Note: the PDK is modified. The flow below ran on IHP SG13G2 with a modified .lib file, in which the cells' delays, pin capacitances and power were randomly rescaled. The results are therefore not those of the original IHP SG13G2. The other PDK files (.lef, .gds, wire RC) are unchanged.

## config.mk

```make
export PLATFORM = ihp-sg13g2
export DESIGN_NAME = fetch_sequencer
export DESIGN_NICKNAME = d
export VERILOG_FILES = /design/src/rtl/fetch_sequencer.sv
export SDC_FILE = /design/constraint.sdc
export NUM_CORES = 1
export LEC_CHECK = 0
export BUFFER_PORTS_ARGS = -buffer_cell sg13g2_buf_1
export CORE_ASPECT_RATIO = 0.7
export CORE_MARGIN = 20
export CORE_UTILIZATION = 30
export CTS_CLUSTER_SIZE = 4
export DETAILED_ROUTE_END_ITERATION = 10
export LIB_FILES = /design/modified/sg13g2_stdcell_typ_1p20V_25C.lib
export MAX_ROUTING_LAYER = Metal4
export PLACE_DENSITY = 0.56
export SLEW_MARGIN = 20
export SYNTH_ARGS = -nofsm -noshare
export SYNTH_HDL_FRONTEND = slang
export SYNTH_SLANG_ARGS = --single-unit
```

## constraint.sdc

```tcl
create_clock -name Clk -period 1.31 [get_ports Clk]
set_input_delay 0.0655 -clock Clk [delete_from_list [all_inputs] [get_ports Clk]]
set_output_delay 0.0655 -clock Clk [all_outputs]
set_load 0.01 [all_outputs]
```

## src/rtl/fetch_sequencer.sv

```systemverilog
`default_nettype none
// +----------------------------------------------------------------------------+
// | fetch_sequencer: PC and decode-context registers for the control decoder,   |
// | with a Start/Done program handshake and a saturating RUN-cycle counter.     |
// | Revision: 1.0                                                               |
// +----------------------------------------------------------------------------+
module fetch_sequencer #(
  parameter int PC_W       = 10,
  parameter int START_ADDR = 0,
  parameter int CNT_W      = 16
) (
  input  logic             Clk,
  input  logic             Reset,
  input  logic             Start,
  input  logic             BranchEn,
  input  logic [8:0]       BranchTarget,
  input  logic [1:0]       NextState,
  input  logic [8:0]       PrevInstructionIn,
  input  logic             Ack,
  output logic [PC_W-1:0]  ProgCtr,
  output logic [1:0]       CurrState,
  output logic [8:0]       PrevInstruction,
  output logic             Running,
  output logic             Done,
  output logic [CNT_W-1:0] CycleCount
);

  typedef enum logic [1:0] {
    S_IDLE = 2'd0,
    S_RUN  = 2'd1,
    S_DONE = 2'd2
  } state_t;

  localparam logic [PC_W-1:0]  c_start_pc = START_ADDR[PC_W-1:0];
  localparam logic [PC_W-1:0]  c_pc_one   = {{(PC_W-1){1'b0}}, 1'b1};
  localparam logic [CNT_W-1:0] c_cnt_one  = {{(CNT_W-1){1'b0}}, 1'b1};
  localparam logic [CNT_W-1:0] c_cnt_max  = {CNT_W{1'b1}};

  state_t           state_q, state_d;
  logic [PC_W-1:0]  pc_q, pc_d;
  logic [1:0]       mode_q, mode_d;
  logic [8:0]       prev_q, prev_d;
  logic [CNT_W-1:0] cnt_q, cnt_d;
  logic [PC_W-1:0]  w_branch_pc;

  // Branch targets are 9-bit absolute addresses, zero-extended to the PC width.
  if (PC_W == 9) begin : g_ext_none
    assign w_branch_pc = BranchTarget;
  end else begin : g_ext_zero
    assign w_branch_pc = {{(PC_W-9){1'b0}}, BranchTarget};
  end

  always_comb begin
    state_d = state_q;
    pc_d    = pc_q;
    mode_d  = mode_q;
    prev_d  = prev_q;
    cnt_d   = cnt_q;
    case (state_q)
      S_IDLE, S_DONE: begin
        if (Start) begin
          state_d = S_RUN;
          pc_d    = c_start_pc;
          mode_d  = 2'b00;
          prev_d  = 9'd0;
          cnt_d   = '0;
        end
      end
      S_RUN: begin
        if (cnt_q != c_cnt_max) begin
          cnt_d = cnt_q + c_cnt_one;
        end
        // Ack wins over a simultaneous branch; PC keeps pointing at the Done word.
        if (Ack) begin
          state_d = S_DONE;
          mode_d  = 2'b00;
        end else if (BranchEn) begin
          pc_d   = w_branch_pc;
          mode_d = NextState;
          prev_d = PrevInstructionIn;
        end else begin
          pc_d   = pc_q + c_pc_one;
          mode_d = NextState;
          prev_d = PrevInstructionIn;
        end
      end
      default: begin
        state_d = S_IDLE;
      end
    endcase
  end

  always_ff @(posedge Clk) begin
    if (Reset) begin
      state_q <= S_IDLE;
      pc_q    <= c_start_pc;
      mode_q  <= 2'b00;
      prev_q  <= 9'd0;
      cnt_q   <= '0;
    end else begin
      state_q <= state_d;
      pc_q    <= pc_d;
      mode_q  <= mode_d;
      prev_q  <= prev_d;
      cnt_q   <= cnt_d;
    end
  end

  assign ProgCtr         = pc_q;
  assign CurrState       = mode_q;
  assign PrevInstruction = prev_q;
  assign CycleCount      = cnt_q;
  assign Running         = (state_q == S_RUN);
  assign Done            = (state_q == S_DONE);

endmodule
`default_nettype wire

```

## ihp-sg13g2_excerpts/config.mk

```make
# Some lines of ihp-sg13g2/config.mk
# A value set with ?= is a default, which the design's own settings replace.
export DONT_USE_CELLS += \
sg13g2_lgcp_1 \
sg13g2_sighold \
sg13g2_slgcp_1 \
sg13g2_dfrbp_2
export IO_PLACER_V ?= Metal2
export IO_PLACER_H ?= Metal3
export CORE_MARGIN ?= 17.5
export PLACE_DENSITY ?= 0.65
export MIN_ROUTING_LAYER    ?= Metal2
export MAX_ROUTING_LAYER    ?= Metal5
```

## ihp-sg13g2_excerpts/tech.lef

```lef
# Some lines of ihp-sg13g2/lef/sg13g2_tech.lef
LAYER Metal1
  TYPE ROUTING ;
  DIRECTION HORIZONTAL ;
  PITCH 0.42 ;
  WIDTH 0.16 ;
END Metal1
LAYER Metal2
  TYPE ROUTING ;
  DIRECTION VERTICAL ;
  PITCH 0.48 ;
  WIDTH 0.20 ;
END Metal2
LAYER Metal3
  TYPE ROUTING ;
  DIRECTION HORIZONTAL ;
  PITCH 0.42 ;
  WIDTH 0.20 ;
END Metal3
LAYER Metal4
  TYPE ROUTING ;
  DIRECTION VERTICAL ;
  PITCH 0.48 ;
  WIDTH 0.20 ;
END Metal4
LAYER Metal5
  TYPE ROUTING ;
  DIRECTION HORIZONTAL ;
  PITCH 0.42 ;
  WIDTH 0.20 ;
END Metal5
# Some lines of ihp-sg13g2/lef/sg13g2_stdcell.lef
SITE CoreSite
  CLASS CORE ;
  SIZE 0.48 BY 3.78 ;
END CoreSite
```

## ihp-sg13g2_excerpts/setRC.tcl

```tcl
# Some lines of ihp-sg13g2/setRC.tcl
# Resistance in kohm and capacitance in pF, per um of wire. Final timing uses extracted values instead.
set_layer_rc -layer Metal2 -resistance 2.53519E-03 -capacitance 1.69121E-04
set_layer_rc -layer Metal3 -resistance 1.54329E-03 -capacitance 1.82832E-04
set_layer_rc -layer Metal4 -resistance 6.31424E-04 -capacitance 1.66454E-04
set_layer_rc -layer Metal5 -resistance 6.84051E-04 -capacitance 8.57431E-05
set_wire_rc -signal -resistance 2.07259E-03 -capacitance 1.73072E-04
set_wire_rc -clock -resistance 2.48603E-03 -capacitance 1.44812E-04
```

## ihp-sg13g2_excerpts/modified/cells.lib

```liberty
/* Modified .lib (not the original IHP SG13G2 values) */
/* Excerpt of the modified library that the flow read. It holds, for a selection of cell families,
   the type with the most total area after synthesis of the first run. It also covers part of the
   worst setup path after layout of the first run. Some of that path's arcs have their delay table,
   with only the index points near the path's slews and loads. The other tables are samples, cut to
   their first index points. Everything else is left out. */
/* /design/modified/sg13g2_stdcell_typ_1p20V_25C.lib (modified) */
library (sg13g2_stdcell_typ_1p20V_25C) {
  delay_model : table_lookup;
  capacitive_load_unit (1,pf);
  leakage_power_unit : "1pW";
  time_unit : "1ns";
  voltage_unit : "1V";
  nom_voltage : 1.2;
  power_lut_template (POWER_7x7ds1) {
    variable_1 : input_transition_time;
    variable_2 : total_output_net_capacitance;
  }
  lu_table_template (TIMING_DELAY_7x7ds1) {
    variable_1 : input_net_transition;
    variable_2 : total_output_net_capacitance;
  }
  power_lut_template (passive_POWER_7x1ds1) {
    variable_1 : input_transition_time;
  }
  cell (sg13g2_a21oi_1) {
    area : 9.072;
    cell_leakage_power : 131.649;
    pin (Y) {
      direction : "output";
      function : "!((A1*A2)+B1)";
      timing () {
        related_pin : "A1";
        timing_sense : negative_unate;
        timing_type : combinational;
        cell_rise (TIMING_DELAY_7x7ds1) {
          index_1 ("0.0186, 0.0966");
          index_2 ("0.001, 0.0234");
          values ( \
            "0.0243933, 0.0929256", \
            "0.0377769, 0.109804" \
          );
        }
      }
      internal_power () {
        related_pin : "B1";
        rise_power (POWER_7x7ds1) {
          index_1 ("0.0186, 0.0966, 0.174");
          index_2 ("0.001, 0.0234");
          values ( \
            "0.00242526, 0.00290915", \
            "0.00236097, 0.00264001", \
            "0.00252751, 0.00255723" \
          );
        }
      }
    }
    pin (A1) {
      direction : "input";
      capacitance : 0.00316462;
      rise_capacitance : 0.00313522;
      fall_capacitance : 0.00319402;
    }
    pin (A2) {
      direction : "input";
      capacitance : 0.00320196;
      rise_capacitance : 0.00325061;
      fall_capacitance : 0.00315332;
    }
    pin (B1) {
      direction : "input";
      capacitance : 0.0030222;
      rise_capacitance : 0.00309624;
      fall_capacitance : 0.00294818;
    }
  }
  cell (sg13g2_and4_1) {
    area : 14.5152;
    cell_leakage_power : 299.261;
    pin (X) {
      direction : "output";
      function : "(A*B*C*D)";
      timing () {
        related_pin : "A";
        timing_sense : positive_unate;
        timing_type : combinational;
        cell_rise (TIMING_DELAY_7x7ds1) {
          index_1 ("0.0186, 0.0966");
          index_2 ("0.001, 0.0234, 0.039");
          values ( \
            "0.0625807, 0.108158, 0.13322", \
            "0.079123, 0.125077, 0.150095" \
          );
        }
      }
    }
    pin (A) {
      direction : "input";
      capacitance : 0.00225128;
      rise_capacitance : 0.00223858;
      fall_capacitance : 0.00226398;
    }
    pin (B) {
      direction : "input";
      capacitance : 0.002371;
      rise_capacitance : 0.00240375;
      fall_capacitance : 0.00233824;
    }
    pin (C) {
      direction : "input";
      capacitance : 0.00236663;
      rise_capacitance : 0.00240822;
      fall_capacitance : 0.00232504;
    }
    pin (D) {
      direction : "input";
      capacitance : 0.00237419;
      rise_capacitance : 0.00242475;
      fall_capacitance : 0.00232362;
    }
  }
  cell (sg13g2_buf_1) {
    area : 7.2576;
    cell_leakage_power : 159.96;
    pin (X) {
      direction : "output";
      function : "A";
    }
    pin (A) {
      direction : "input";
      capacitance : 0.00185598;
      rise_capacitance : 0.00188004;
      fall_capacitance : 0.00183192;
    }
  }
  cell (sg13g2_buf_2) {
    area : 9.072;
    pin (X) {
      direction : "output";
      function : "A";
      timing () {
        related_pin : "A";
        timing_sense : positive_unate;
        timing_type : combinational;
        cell_fall (TIMING_DELAY_7x7ds1) {
          index_1 ("0.0186, 0.0966, 0.174, 0.3294");
          index_2 ("0.001, 0.0468, 0.078");
          values ( \
            "0.040902, 0.0821206, 0.105663", \
            "0.0652102, 0.1073, 0.130899", \
            "0.0811919, 0.124558, 0.14826", \
            "0.103739, 0.150292, 0.173955" \
          );
        }
      }
    }
    pin (A) {
      direction : "input";
      capacitance : 0.00214779;
      rise_capacitance : 0.00218366;
      fall_capacitance : 0.00211193;
    }
  }
  cell (sg13g2_dfrbpq_1) {
    area : 48.9888;
    cell_leakage_power : 714.722;
    pin (Q) {
      direction : "output";
      function : "IQ";
      timing () {
        related_pin : "CLK";
        timing_sense : non_unate;
        timing_type : rising_edge;
        cell_rise (TIMING_DELAY_7x7ds1) {
          index_1 ("0.0186, 0.0966, 0.174");
          index_2 ("0.001, 0.0234");
          values ( \
            "0.0922241, 0.130718", \
            "0.114391, 0.153224", \
            "0.129536, 0.168297" \
          );
        }
      }
    }
    pin (CLK) {
      direction : "input";
      capacitance : 0.00229883;
      rise_capacitance : 0.00246456;
      fall_capacitance : 0.00210549;
      internal_power () {
        rise_power (passive_POWER_7x1ds1) {
          index_1 ("0.0186, 0.0966, 0.174");
          values ( \
            "0.00961072, 0.00927463, 0.0092976" \
          );
        }
      }
    }
    pin (D) {
      direction : "input";
      capacitance : 0.00117828;
      rise_capacitance : 0.00116991;
      fall_capacitance : 0.00118667;
    }
    pin (RESET_B) {
      direction : "input";
      capacitance : 0.00422193;
      rise_capacitance : 0.00423017;
      fall_capacitance : 0.00421506;
    }
    ff (IQ,IQN) {
      clear : "RESET_B'";
      clocked_on : "CLK";
      next_state : "D";
    }
  }
  cell (sg13g2_inv_1) {
    area : 5.4432;
    cell_leakage_power : 136.087;
    pin (Y) {
      direction : "output";
      function : "!(A)";
      timing () {
        related_pin : "A";
        timing_sense : negative_unate;
        timing_type : combinational;
        cell_rise (TIMING_DELAY_7x7ds1) {
          index_1 ("0.0186, 0.0966");
          index_2 ("0.001, 0.0234");
          values ( \
            "0.0137783, 0.0568809", \
            "0.0266884, 0.0853439" \
          );
        }
      }
    }
    pin (A) {
      direction : "input";
      capacitance : 0.00295347;
      rise_capacitance : 0.00300678;
      fall_capacitance : 0.00290018;
    }
  }
  cell (sg13g2_mux2_1) {
    area : 18.144;
    cell_leakage_power : 342.411;
    pin (X) {
      direction : "output";
      function : "(!S*A0)+(S*A1)";
      timing () {
        related_pin : "A0";
        timing_sense : positive_unate;
        timing_type : combinational;
        cell_rise (TIMING_DELAY_7x7ds1) {
          index_1 ("0.0186, 0.0966, 0.174");
          index_2 ("0.001, 0.0234, 0.039");
          values ( \
            "0.0528785, 0.100146, 0.129856", \
            "0.0766482, 0.124138, 0.153913", \
            "0.0928234, 0.140911, 0.170782" \
          );
        }
      }
    }
    pin (A0) {
      direction : "input";
      capacitance : 0.00216883;
      rise_capacitance : 0.00220195;
      fall_capacitance : 0.0021357;
    }
    pin (A1) {
      direction : "input";
      capacitance : 0.00225;
      rise_capacitance : 0.00228298;
      fall_capacitance : 0.00221701;
    }
    pin (S) {
      direction : "input";
      capacitance : 0.00393924;
      rise_capacitance : 0.00397534;
      fall_capacitance : 0.00390314;
    }
  }
  cell (sg13g2_nand2_1) {
    area : 7.2576;
    cell_leakage_power : 194.177;
    pin (Y) {
      direction : "output";
      function : "!(A*B)";
      internal_power () {
        related_pin : "B";
        rise_power (POWER_7x7ds1) {
          index_1 ("0.0186, 0.0966");
          index_2 ("0.001, 0.0234");
          values ( \
            "0.00178388, 0.0019188", \
            "0.00164437, 0.00179431" \
          );
        }
      }
    }
    pin (A) {
      direction : "input";
      capacitance : 0.00300137;
      rise_capacitance : 0.00304475;
      fall_capacitance : 0.00295799;
    }
    pin (B) {
      direction : "input";
      capacitance : 0.00309724;
      rise_capacitance : 0.00321987;
      fall_capacitance : 0.00297461;
    }
  }
  cell (sg13g2_nand2b_1) {
    area : 9.072;
    pin (Y) {
      direction : "output";
      function : "!(!A_N*B)";
      timing () {
        related_pin : "B";
        timing_sense : negative_unate;
        timing_type : combinational;
        cell_fall (TIMING_DELAY_7x7ds1) {
          index_1 ("0.0186, 0.0966, 0.174");
          index_2 ("0.001, 0.0234, 0.039");
          values ( \
            "0.0193063, 0.0675781, 0.100196", \
            "0.0311962, 0.0856627, 0.118752", \
            "0.0384672, 0.101404, 0.136142" \
          );
        }
      }
    }
    pin (A_N) {
      direction : "input";
      capacitance : 0.00233187;
      rise_capacitance : 0.00236298;
      fall_capacitance : 0.00230075;
    }
    pin (B) {
      direction : "input";
      capacitance : 0.00314638;
      rise_capacitance : 0.00326946;
      fall_capacitance : 0.00302332;
    }
  }
  cell (sg13g2_nor2_1) {
    area : 7.2576;
    cell_leakage_power : 113.605;
    pin (Y) {
      direction : "output";
      function : "!(A+B)";
      timing () {
        related_pin : "A";
        timing_sense : negative_unate;
        timing_type : combinational;
        cell_rise (TIMING_DELAY_7x7ds1) {
          index_1 ("0.0186, 0.0966");
          index_2 ("0.001, 0.0234");
          values ( \
            "0.0272661, 0.112396", \
            "0.0426469, 0.132626" \
          );
        }
      }
    }
    pin (A) {
      direction : "input";
      capacitance : 0.00288865;
      rise_capacitance : 0.00286157;
      fall_capacitance : 0.00291572;
    }
    pin (B) {
      direction : "input";
      capacitance : 0.00277311;
      rise_capacitance : 0.00284313;
      fall_capacitance : 0.00270307;
    }
  }
  cell (sg13g2_o21ai_1) {
    area : 9.072;
    cell_leakage_power : 151.968;
    pin (Y) {
      direction : "output";
      function : "!((A1+A2)*B1)";
      timing () {
        related_pin : "A1";
        timing_sense : negative_unate;
        timing_type : combinational;
        cell_rise (TIMING_DELAY_7x7ds1) {
          index_1 ("0.0186, 0.0966, 0.174");
          index_2 ("0.001, 0.0234, 0.039");
          values ( \
            "0.0447838, 0.14983, 0.221759", \
            "0.0638834, 0.171541, 0.24366", \
            "0.0763023, 0.190123, 0.262505" \
          );
        }
      }
    }
    pin (A1) {
      direction : "input";
      capacitance : 0.00333783;
      rise_capacitance : 0.00342954;
      fall_capacitance : 0.00324613;
    }
    pin (A2) {
      direction : "input";
      capacitance : 0.00330719;
      rise_capacitance : 0.00349226;
      fall_capacitance : 0.00312212;
    }
    pin (B1) {
      direction : "input";
      capacitance : 0.00317753;
      rise_capacitance : 0.00326662;
      fall_capacitance : 0.00308844;
    }
  }
  cell (sg13g2_or4_1) {
    area : 14.5152;
    cell_leakage_power : 254.423;
    pin (X) {
      direction : "output";
      function : "(A+B+C+D)";
      timing () {
        related_pin : "A";
        timing_sense : positive_unate;
        timing_type : combinational;
        cell_rise (TIMING_DELAY_7x7ds1) {
          index_1 ("0.0186, 0.0966");
          index_2 ("0.001, 0.0234");
          values ( \
            "0.036477, 0.0740831", \
            "0.0597402, 0.0972637" \
          );
        }
      }
    }
    pin (A) {
      direction : "input";
      capacitance : 0.00199264;
      rise_capacitance : 0.00200279;
      fall_capacitance : 0.0019825;
    }
    pin (B) {
      direction : "input";
      capacitance : 0.00192281;
      rise_capacitance : 0.00194983;
      fall_capacitance : 0.00189579;
    }
    pin (C) {
      direction : "input";
      capacitance : 0.00189758;
      rise_capacitance : 0.00193683;
      fall_capacitance : 0.00185833;
    }
    pin (D) {
      direction : "input";
      capacitance : 0.00183436;
      rise_capacitance : 0.00191466;
      fall_capacitance : 0.00175407;
    }
  }
  cell (sg13g2_tiehi) {
    area : 7.2576;
    cell_leakage_power : 70.26;
    pin (L_HI) {
      direction : "output";
      function : "1";
    }
  }
  cell (sg13g2_xnor2_1) {
    area : 14.5152;
    cell_leakage_power : 479.127;
    pin (Y) {
      direction : "output";
      function : "!(A^B)";
      timing () {
        related_pin : "A";
        timing_sense : non_unate;
        timing_type : combinational;
        cell_rise (TIMING_DELAY_7x7ds1) {
          index_1 ("0.0186, 0.0966, 0.174");
          index_2 ("0.001, 0.0234");
          values ( \
            "0.0342695, 0.117441", \
            "0.0516208, 0.137707", \
            "0.0623997, 0.155211" \
          );
        }
      }
    }
    pin (A) {
      direction : "input";
      capacitance : 0.00427256;
      rise_capacitance : 0.00429778;
      fall_capacitance : 0.00424734;
    }
    pin (B) {
      direction : "input";
      capacitance : 0.00386712;
      rise_capacitance : 0.0038833;
      fall_capacitance : 0.00385093;
    }
  }
}
```

# results with the modified .lib
; ---- Word level (Yosys, flattened, before mapping)
; Index checks and enable logic that the tools add are counted.
[word_totals]
out_inout_bits = 39
in_bits = 25
elab_cells = 37
ff_bits = 39
[op_classes]
n_addsub = 2
n_reduce_logical = 7
eq_ne = 7
mux = 16
[op_table]
columns = op, n
row1 = $mux W16, 2
row2 = $pmux W16 S2, 1
row3 = $mux W10, 3
row4 = $pmux W10 S2, 1
row5 = $mux W9, 2
row6 = $pmux W9 S2, 1
row7 = $add A16 B1 Y16 const B, 1
row8 = $ne A16 B16 Y1 const B, 1
row9 = $add A10 B1 Y10 const B, 1
row10 = $mux W2, 4
row11 = $pmux W2 S2, 2
row12 = $ne A2 B2 Y1 const B, 3
row13 = $reduce_and A3 Y1, 2
row14 = $reduce_and A2 Y1, 2
row15 = $eq A2 B1 Y1 const B, 1
row16 = $eq A2 B2 Y1 const B, 1
row17 = $logic_not A2 Y1, 1
row18 = $ne A2 B1 Y1 const B, 1
row19 = $reduce_bool A2 Y1, 1
row20 = $reduce_or A2 Y1, 1

; ---- Logic depth before layout (Yosys ltp)
; Gate-level depths: netlist of the first run.
[depth]
word_depth = 4
mapped_depth = 6
ltp_nobuf = 6

; ---- Least setup slack after synthesis of the first run
; No wires, ideal clock.
[synth_timing]
path_type = register -> register
startpoint = reg cnt_q[9] (netlist: CycleCount[9])
endpoint = reg cnt_q[10] (netlist: CycleCount[10])
required_ns = 1.239
n_path_buf = 1
path_stages_with_launch = 7
setup_slack_ns = 0.681
setup_ns = 0.071
t_arrival_ns = 0.558
synth_period_minus_slack_ns = 0.629
cell_sequence = dfrbpq_1 and4_1 buf_8 nand4_1 o21ai_1 a22oi_1 o21ai_1
[synth_between]
elab_chain_len = 3
word_cells_on_any_way = 6
classes_between = 1 x add/sub / 2 x eq/ne / 2 x mux / 1 x reduce/logical
[synth_rtl]
columns = element, line_no
row1 = from (decl), 43  ; logic [CNT_W-1:0] cnt_q, cnt_d;
row2 = from (signal assigned), 105  ; cnt_q <= cnt_d;
row3 = $add A16 B1 Y16 / $ne A16 B16 Y1 (equally long branches), "71, 70"
row4 = $mux W16 / $ne A2 B1 Y1 (equally long branches), -
row5 = $pmux W16 S2 / $reduce_and A3 Y1 (equally long branches), -
; Parallel ways exist; a longest one is shown, timed or not. The select of a mux whose other input is x is not followed.
; A chain may end at the register's enable or synchronous reset.

; ---- Final worst setup path of the first run
[layout_timing]
startpoint = reg state_q[0]
endpoint = out Running
[layout_between]
elab_chain_len = 1
[layout_rtl]
columns = element, line_no
row1 = from (decl), 39  ; state_t state_q, state_d;
row2 = from (signal assigned), 101  ; state_q <= state_d;
row3 = $eq A2 B1 Y1, 113  ; assign Running = (state_q == S_RUN);
row4 = to (decl), 23  ; output logic Running,
; No other way between the ends.

; ---- Cells and area after synthesis of the first run, for the excerpt's cell types
[synth_cells_by_type]
columns = cell, n, area_um2
row1 = dfrbpq_1, 39, 1910.6
row2 = a21oi_1, 32, 290.3
row3 = nand2_1, 31, 225.0
row4 = o21ai_1, 23, 208.7
row5 = nor2_1, 20, 145.2
row6 = inv_1, 15, 81.6
row7 = and4_1, 5, 72.6
row8 = buf_1, 7, 50.8
row9 = nand2b_1, 5, 45.4
row10 = mux2_1, 2, 36.3
row11 = buf_2, 2, 18.1
row12 = or4_1, 1, 14.5
row13 = xnor2_1, 1, 14.5
row14 = tiehi, 1, 7.3
row15 = other types (17), 78, 832.4
row16 = total, 262, 3953.2

; ---- Worst setup path after layout of the first run, arc by arc
; Extracted parasitics: loads include the wires, and delays are computed at the effective capacitance, not at the whole load.
[layout_path_start]
path_type = register -> output
launch_clk_at_ns = 0.1431
[layout_arcs]
columns = cell, pins, edges, wire_delay_in_ns, in_slew_ns, load_cap_pF, arc_delay_ns
row1 = dfrbpq_1, CLK -> Q, rise -> rise, 0.0000, 0.0263, 0.0144, 0.1175
row2 = nand2b_1, B -> Y, rise -> fall, 0.0001, 0.0396, 0.0332, 0.0929
row3 = buf_2, A -> X, fall -> fall, 0.0003, 0.1004, 0.0263, 0.0891
row4 = inv_1, A -> Y, fall -> rise, 0.0002, 0.0359, 0.0176, 0.0511
row5 = buf_1, A -> X, rise -> rise, 0.0001, 0.0535, 0.0356, 0.1101
row6 = buf_1, A -> X, rise -> rise, 0.0004, 0.1009, 0.0397, 0.1307
row7 = buf_1, A -> X, rise -> rise, 0.0010, 0.1119, 0.0124, 0.0810
[layout_path_end]
t_arrival_ns = 0.8176
required_ns = 1.2445
setup_slack_ns = 0.4269

# results with the modified .lib
==> results by group, run 1 <==
Synthesis
  • Sequential share of the synthesized area: 0.4833
  • Number of library cell types mapped by synthesis: 31
  • Yosys warns: 1
  • XOR/XNOR Fraction of Synth Area: 0.007344
  • Simple-gate share of the synthesized area: 0.2800
  • Syn avg cell area: 15.09 um2
  • Ys flop type: dfrbpq_1
  • Compound-Gate Fraction of Synth Area: 0.1596
  • Synthesized instance count: 262
  • Yosys reg bits: 39
  • Mux contribution to synthesized area: 0.01423
  • Main combinational cell family by area after synthesis: simple AND/OR/NAND/NOR gates
  • Cell Area, Synth: 3954 um2

Worst setup path
  • Worst Path Max Fanout: 8
  • Critical Path End Type: primary output
  • FF-to-FF End: PrevInstruction[4]$_SDFFE_PP0P_
  • Crit-path cells: nand2b_1 -> buf_2 -> inv_1 -> buf_1 -> buf_1 -> buf_1
  • Crit path top cell by count: buf_1
  • WP buf/inv: 5
  • FF-to-FF path depth: 8
  • Crit path DAT: 0.82 ns
  • R2r startpoint: state_q[1]$_SDFFE_PP0P_
  • Delay-heaviest family, CP: buffers and inverters
  • Flop-to-flop setup slack: 0.48 ns
  • Startpoint types: flop
  • WP depth: 6
  • WS Path Type: flop to primary output
  • Largest stage delay, worst path: 0.13 ns
  • Critical path required time: 1.24 ns
  • Critical path's slowest cell: buf_1

Clock tree
  • Num CTS Buffers: 9
  • CTS tree: done
  • Post_cts resized: 0
  • CTS root buf: buf_4
  • Clk slew on worst S/H paths: 0.03 ns
  • CTS Buffer Depth: 2
  • Worst skew pair latency: 0.14 ns
  • Post-CTS Setup Bufs: 0
  • H-tree depth: 3
  • Hold buffers post-CTS: 0
  • Clock Sinks: 39

Power and ir drop
  • PD cells: 453.4 nW/um2
  • P_leak: 0.6010 uW
  • IR drop worst, VDD: 7.843 mV

Detailed routing
  • Routed Wire Length: 9271 um
  • First drt pass iteration count: 4
  • Drt drc: 0
  • Vias: 2,106
  • DR WL/cell: 24.66 um
  • Final ANT Viol Nets: 0
  • Metal4 WL: 44 um
  • Initial DRC Count: 61
  • Metal3 WL: 4546 um
  • Via density: 5.601
  • Wire length on Metal2: 4680 um

Floorplanning
  • Core Rows: 24
  • Num ports: 64
  • Die width: 177.2 um
  • Total core area: 12,410 um2
  • Die height: 136.0 um
  • Starting density of the core: 0.3186
  • Area of the die: 24,110 um2
  • Well Taps: 0

Global route
  • Total GRT Usage: 0.07696
  • Initial antenna violation count: 0
  • GR Overflow Total: 0
  • Vias in the first global route: 2,292
  • Largest net degree at the start of global routing: 9
  • Global-route wire length before repair: 14,550 um

Timing
  • Tcrit/Tclk final: 0.6741
  • Count of pins over their slew limit: 0
  • Tmin final: 0.8831 ns
  • Slew of the pin with the lowest slew margin: 0.2185 ns
  • Hold Violations, Final: 0
  • Max_slew headroom: 0.9128
  • Clk_skew: 0.005333 ns
  • Peak Freq: 1.132 GHz
  • Post-Route Setup TNS: 0 ns
  • Max-fanout violation count: 0
  • RSZ-0062 raised after global routing: false
  • # setup viols final: 0
  • WHS: 0.01131 ns

Finish
  • Most common cell after layout, fill and taps aside: buf_1
  • FILL cells: 818
  • Area Overhead vs Synth: 21.80%
  • Post-route cell area: 4815 um2
  • Share of layout cells above drive strength 1: 0.03457
  • Final Core Density: 0.3880
  • Antenna Cells: 0
  • Final #Nets: 402
  • Most frequent cells in the layout: buf_1, dfrbpq_1, tiehi

Min path
  • Hold EP: PrevInstruction[8]$_SDFFE_PP0P_
  • Hold Path Class: input pin to flop
  • Hold wc startpoint: PrevInstructionIn[8]
  • Hold-critical path depth: 3

Status
  • Status: completed

Placement
  • Placer Congestion: 0.6085
  • Buffers on Ports: 63
  • Dpl cell area: 4659 um2
  • Post-DP HPWL: 7355 um

Job
  • Max-Cap Viols: 0
cells by family after synthesis:
group,count (synthesis)
flops,39
buf+inv,27
simple gates,123
other cells,1
compound gates,67
mux,3
xor+xnor,2
sequential cells by signal, summed over array words and instances (netlist names):
| register | cells |
|---|---|
| CurrState | 2 |
| state_q | 2 |
| CycleCount | 16 |
| PrevInstruction | 9 |
| ProgCtr | 10 |
how the worst max path moves through the flow:
stage,from,end,slack [ns]
2_1_floorplan,CycleCount[9]$_SDFFE_PP0P_,CycleCount[10]$_SDFFE_PP0P_,0.68
3_3_place_gp,state_q[1]$_SDFFE_PP0P_,PrevInstruction[4]$_SDFFE_PP0P_,0.51
3_5_place_dp,state_q[1]$_SDFFE_PP0P_,PrevInstruction[0]$_SDFFE_PP0P_,0.49
4_1_cts,state_q[0]$_SDFFE_PP0P_,Running,0.42
5_1_grt,state_q[0]$_SDFFE_PP0P_,Running,0.34
6_report,state_q[0]$_SDFFE_PP0P_,Running,0.43
layer usage:
| layer | part of all wire | vias up | track usage |
|---|---|---|---|
| Metal4 | 0.0047 | 0 | 0 |
| Metal3 | 0.49 | 11 | 0.09647 |
| Metal5 | 0 | - | - |
| Metal2 | 0.50 | 948 | 0.1276 |
| Metal1 | - | 1147 | - |
through the flow:
stage / worst slack (ns) / total power, uW / instances
6_report: 0.4269 / 2183 / 376
5_1_grt: 0.3360 / 2278 / 376
4_1_cts: 0.4187 / 2200 / 375
3_5_place_dp: 0.4879 / 1634 / 365
3_3_place_gp: 0.5116 / 1633 / 365
2_1_floorplan: 0.6809 / 1561 / 300
tightest hold or removal path, stage by stage:
cell and delay [ns]:
buf_1 0.03, nand2_1 0.02, a21oi_1 0.02
cells in the mapped netlist (7+ instances only):
| cell | instances | area [um2] |
|---|---|---|
| nor2_1 | 20 | 145.2 |
| nand2_1 | 31 | 225.0 |
| dfrbpq_1 | 39 | 1911 |
| inv_1 | 15 | 81.65 |
| nand4_1 | 12 | 130.6 |
| buf_1 | 7 | 50.80 |
| nand3_1 | 17 | 154.2 |
| nor3_1 | 9 | 81.65 |
| a22oi_1 | 11 | 119.3 |
| o21ai_1 | 23 | 208.7 |
| a21oi_1 | 32 | 290.3 |
layout make-up:
type,count,area [um2],area share
flip-flops and latches,39,1911,0.3968
clock buffers,10,139.7,0.02901
multi-input cells,195,1823,0.3787
repair buffers,78,577.0,0.1198
tie cells,39,283.0,0.05878
inverters,15,81.65,0.01696
power by group:
group | switching (uW) | total (uW) | internal, uW
Clock | 253 | 558 | 304
Combinational | 123 | 181 | 58.2
Sequential | 13.1 | 1440 | 1430
Note: power is estimated with default switching activity, not from simulation.
==> run 2, diff against run 1 <==
--- a/config.mk
+++ b/config.mk
@@ -5,6 +5,7 @@
 export SDC_FILE = /design/constraint.sdc
 export NUM_CORES = 1
 export LEC_CHECK = 0
+export ABC_AREA = 1
 export BUFFER_PORTS_ARGS = -buffer_cell sg13g2_buf_1
 export CORE_ASPECT_RATIO = 0.7
 export CORE_MARGIN = 20
@@ -13,7 +14,7 @@
 export DETAILED_ROUTE_END_ITERATION = 10
 export LIB_FILES = /design/modified/sg13g2_stdcell_typ_1p20V_25C.lib
 export MAX_ROUTING_LAYER = Metal4
-export PLACE_DENSITY = 0.56
+export PLACE_DENSITY = 0.58
 export SLEW_MARGIN = 20
 export SYNTH_ARGS = -nofsm -noshare
 export SYNTH_HDL_FRONTEND = slang
==> constraint.sdc (replaced) <==
create_clock -name Clk -period 0.8 [get_ports Clk]
set_input_delay 0.04 -clock Clk [delete_from_list [all_inputs] [get_ports Clk]]
set_output_delay 0.04 -clock Clk [all_outputs]
set_load 0.01 [all_outputs]
# results with the modified .lib
==> results by group, run 2 <==
Global route
  • Total GRT Usage: 0.07682 (-0.0001404)
  • Largest net degree at the start of global routing: 9 (unchanged)
  • Initial antenna violation count: 0 (unchanged)
  • Global-route wire length before repair: 14,120 um (-3.0%)
  • GR Overflow Total: 0 (unchanged)
  • Vias in the first global route: 2,233 (-2.6%)

Placement
  • Dpl ws: 0.02586 ns (-0.4620 ns)
  • Placed cells: 384 (+5.2%)
  • Buffers on Ports: 63 (unchanged)
  • Post-DP HPWL: 7236 um (-1.6%)
  • Placer Congestion: 0.6413 (+5.4%)

Synthesis
  • Top-area cell type share of the netlist area: 0.4998 (+0.01646)
  • Synth area leaders: dfrbpq_1, a21oi_1, nand3_1
  • Number of library cell types mapped by synthesis: 21 (-32%)
  • Ys flop type: dfrbpq_1
  • Most instantiated cells after synthesis: nand2_1, dfrbpq_1, a21oi_1, nand3_1, nand2b_1
  • Area leader, netlist: dfrbpq_1
  • Yosys warns: 1 (unchanged)
  • Sequential share of the synthesized area: 0.4998 (+0.01646)
  • Yosys reg bits: 39 (unchanged)
  • Count leader, synth: nand2_1
  • Synthesized instance count: 261 (-0.38%)
  • Syn avg cell area: 14.65 um2 (-2.9%)
  • Cell Area, Synth: 3823 um2 (-3.3%)

Timing
  • Slew of the pin with the lowest slew margin: 0.1147 ns (-0.1039 ns)
  • Count of pins over their slew limit: 0 (unchanged)
  • Max-fanout violation count: 0 (unchanged)
  • WHS: 0.01486 ns (+0.003543 ns)
  • Post-Route Setup TNS: 0 ns (unchanged)
  • Peak Freq: 1.317 GHz
  • Clk_skew: 0.004852 ns (-0.0004813 ns)
  • Max_slew headroom: 0.9543 (+0.04142)
  • # setup viols final: 0 (unchanged)
  • Tmin final: 0.7592 ns
  • Hold Violations, Final: 0 (unchanged)
  • Tcrit/Tclk final: 0.9489
  • Worst Slack Setup Final: 0.04085 ns (-0.3860 ns)

Detailed routing
  • Routed Wire Length: 9265 um (about the same)
  • Final ANT Viol Nets: 0 (unchanged)
  • First drt pass iteration count: 4 (unchanged)
  • DR WL/cell: 22.49 um (-8.8%)
  • Drt drc: 0 (unchanged)
  • Via density: 5.294 (-5.5%)
  • Initial DRC Count: 121 (+98%)
  • Vias: 2,181 (+3.6%)

Clock tree
  • Clock Sinks: 39 (unchanged)
  • Num CTS Buffers: 9 (unchanged)
  • CTS root buf: buf_4
  • Clk slew on worst S/H paths: 0.02 ns (about the same)
  • H-tree depth: 3 (unchanged)
  • CTS tree: done
  • Worst skew pair latency: 0.14 ns (about the same)
  • CTS Buffer Depth: 2 (unchanged)

Floorplanning
  • Core Rows: 24 (unchanged)
  • Die height: 134.4 um (-1.2%)
  • Starting density of the core: 0.3135 (-0.005026)
  • Area of the die: 23,520 um2 (-2.5%)
  • Die width: 174.9 um (-1.3%)
  • Well Taps: 0 (unchanged)
  • Num ports: 64 (unchanged)
  • Total core area: 12,190 um2 (-1.8%)

Finish
  • Area Overhead vs Synth: 32.80%
  • Share of layout cells above drive strength 1: 0.06068 (+0.02611)
  • Most common cell after layout, fill and taps aside: buf_1
  • Non-Filler Instances: 412 (+9.6%)
  • FILL cells: 783 (-4.3%)
  • Max reg flops: 16 (unchanged)
  • Antenna Cells: 0 (unchanged)
  • Final #Nets: 438 (+9.0%)
  • Final Core Density: 0.4164 (+0.02836)
  • Most frequent cells in the layout: buf_1, nand2_1, tiehi

Status
  • Status: completed

Worst setup path
  • Critical Path End: CycleCount[0]$_SDFFE_PP0P_
  • Critical Path End Type: flop
  • Critical Path Start: CycleCount[0]$_SDFFE_PP0P_
  • Startpoint types: flop
  • R2r startpoint: CycleCount[0]$_SDFFE_PP0P_
  • Crit path DAT: 0.83 ns (about the same)
  • Flop-to-flop setup slack: 0.04 ns (-0.44 ns)
  • Worst Path Max Fanout: 6 (-2)
  • WS Path Type: flop to flop
  • FF-to-FF path depth: 11 (+3)
  • FF-to-FF End: CycleCount[0]$_SDFFE_PP0P_
  • Critical path required time: 0.87 ns (-0.37 ns)

Power and ir drop
  • P_leak: 0.5817 uW (-3.2%)
  • IR drop worst, VDD: 8.973 mV (+14%)
  • PD cells: 712.0 nW/um2 (+57%)

Job
  • Max-Cap Viols: 0 (unchanged)

Min path
  • Hold Path Class: input pin to flop
run 2: changes by cell type after synthesis, moves of 7 or more:
cell      change
nand2b_1     +18
nand2_1      +10
nand3_1      +21
a22oi_1      -11
nor2_1       -11
o21ai_1      -18
nor3_1        -7
run 2: what timing repair did:
item / in CTS / in global routing
hold endpoints to repair: 11 / 0
setup buffers: 0 / 7
resized for setup: 0 / 6
hold buffers: 11 / 0
endpoints found under the setup margin: 0 / 14
run 2: area by class of cell:
class                      instances  area (um2)  share of cell area
clock buffer                      10       139.7             0.02752
inverter                          21       116.1             0.02287
multi-input combinational        187        1677              0.3302
tie                               39       283.0             0.05575
timing repair buffer             116       948.9              0.1869
sequential                        39        1912              0.3767
run 2: cell families (layout without fill, tap and decap cells):
family,Yosys count,in the layout,synth area share
AND/OR/NAND/NOR,143,143,0.3303
buffers and inverters,34,147,0.06265
AO/OA/AOI/OAI,44,44,0.1054
flip-flops,39,39,0.4998
other,1,39,0.001898
run 2: metrics by stage:
| stage | power [uW] | area (um2) |
|---|---|---|
| 6_report | 3615 | 5077 |
| 5_1_grt | 3771 | 5077 |
| 4_1_cts | 3657 | 5010 |
| 3_5_place_dp | 2679 | 4690 |
| 3_3_place_gp | 2676 | 4690 |
| 2_1_floorplan | 2555 | 4099 |
run 2: where the power goes:
| group | internal (uW) | switching [uW] |
|---|---|---|
| registers | 2340 | 14.5 |
| logic | 141 | 207 |
| clock network | 498 | 410 |
run 2: per-layer routing:
| layer | routed length, um | vias to the layer above | share of wire | GRT usage |
|---|---|---|---|---|
| Metal2 | 4424 | 948 | 0.48 | 0.1270 |
| Metal4 | 263 | 0 | 0.028 | 0 |
| Metal1 | - | 1181 | - | - |
| Metal5 | 0 | - | 0 | - |
| Metal3 | 4577 | 52 | 0.49 | 0.09659 |
run 2: critical path, cell delays in order (launching register included):
cell	delay, ns
dfrbpq_1	0.10
nand3_1	0.05
nor2b_2	0.04
nand4_1	0.07
nor2b_2	0.04
nand4_1	0.07
nor2b_2	0.05
nand4_1	0.08
nand2_2	0.04
buf_2	0.05
nand4_1	0.05
a21oi_1	0.05
run 2: worst min path at each step:
stage | startpoint | end | slack [ns] | cells past startpoint
2_1_floorplan | PrevInstructionIn[0] | PrevInstruction[0]$_SDFFE_PP0P_ | 0.09 | 2
3_3_place_gp | PrevInstructionIn[0] | PrevInstruction[0]$_SDFFE_PP0P_ | 0.13 | 3
3_5_place_dp | PrevInstructionIn[3] | PrevInstruction[3]$_SDFFE_PP0P_ | 0.13 | 3
4_1_cts | Ack | state_q[1]$_SDFFE_PP0P_ | 0.0004 | 3
5_1_grt | Ack | state_q[1]$_SDFFE_PP0P_ | 0.009 | 3
6_report | Ack | state_q[1]$_SDFFE_PP0P_ | 0.01 | 3
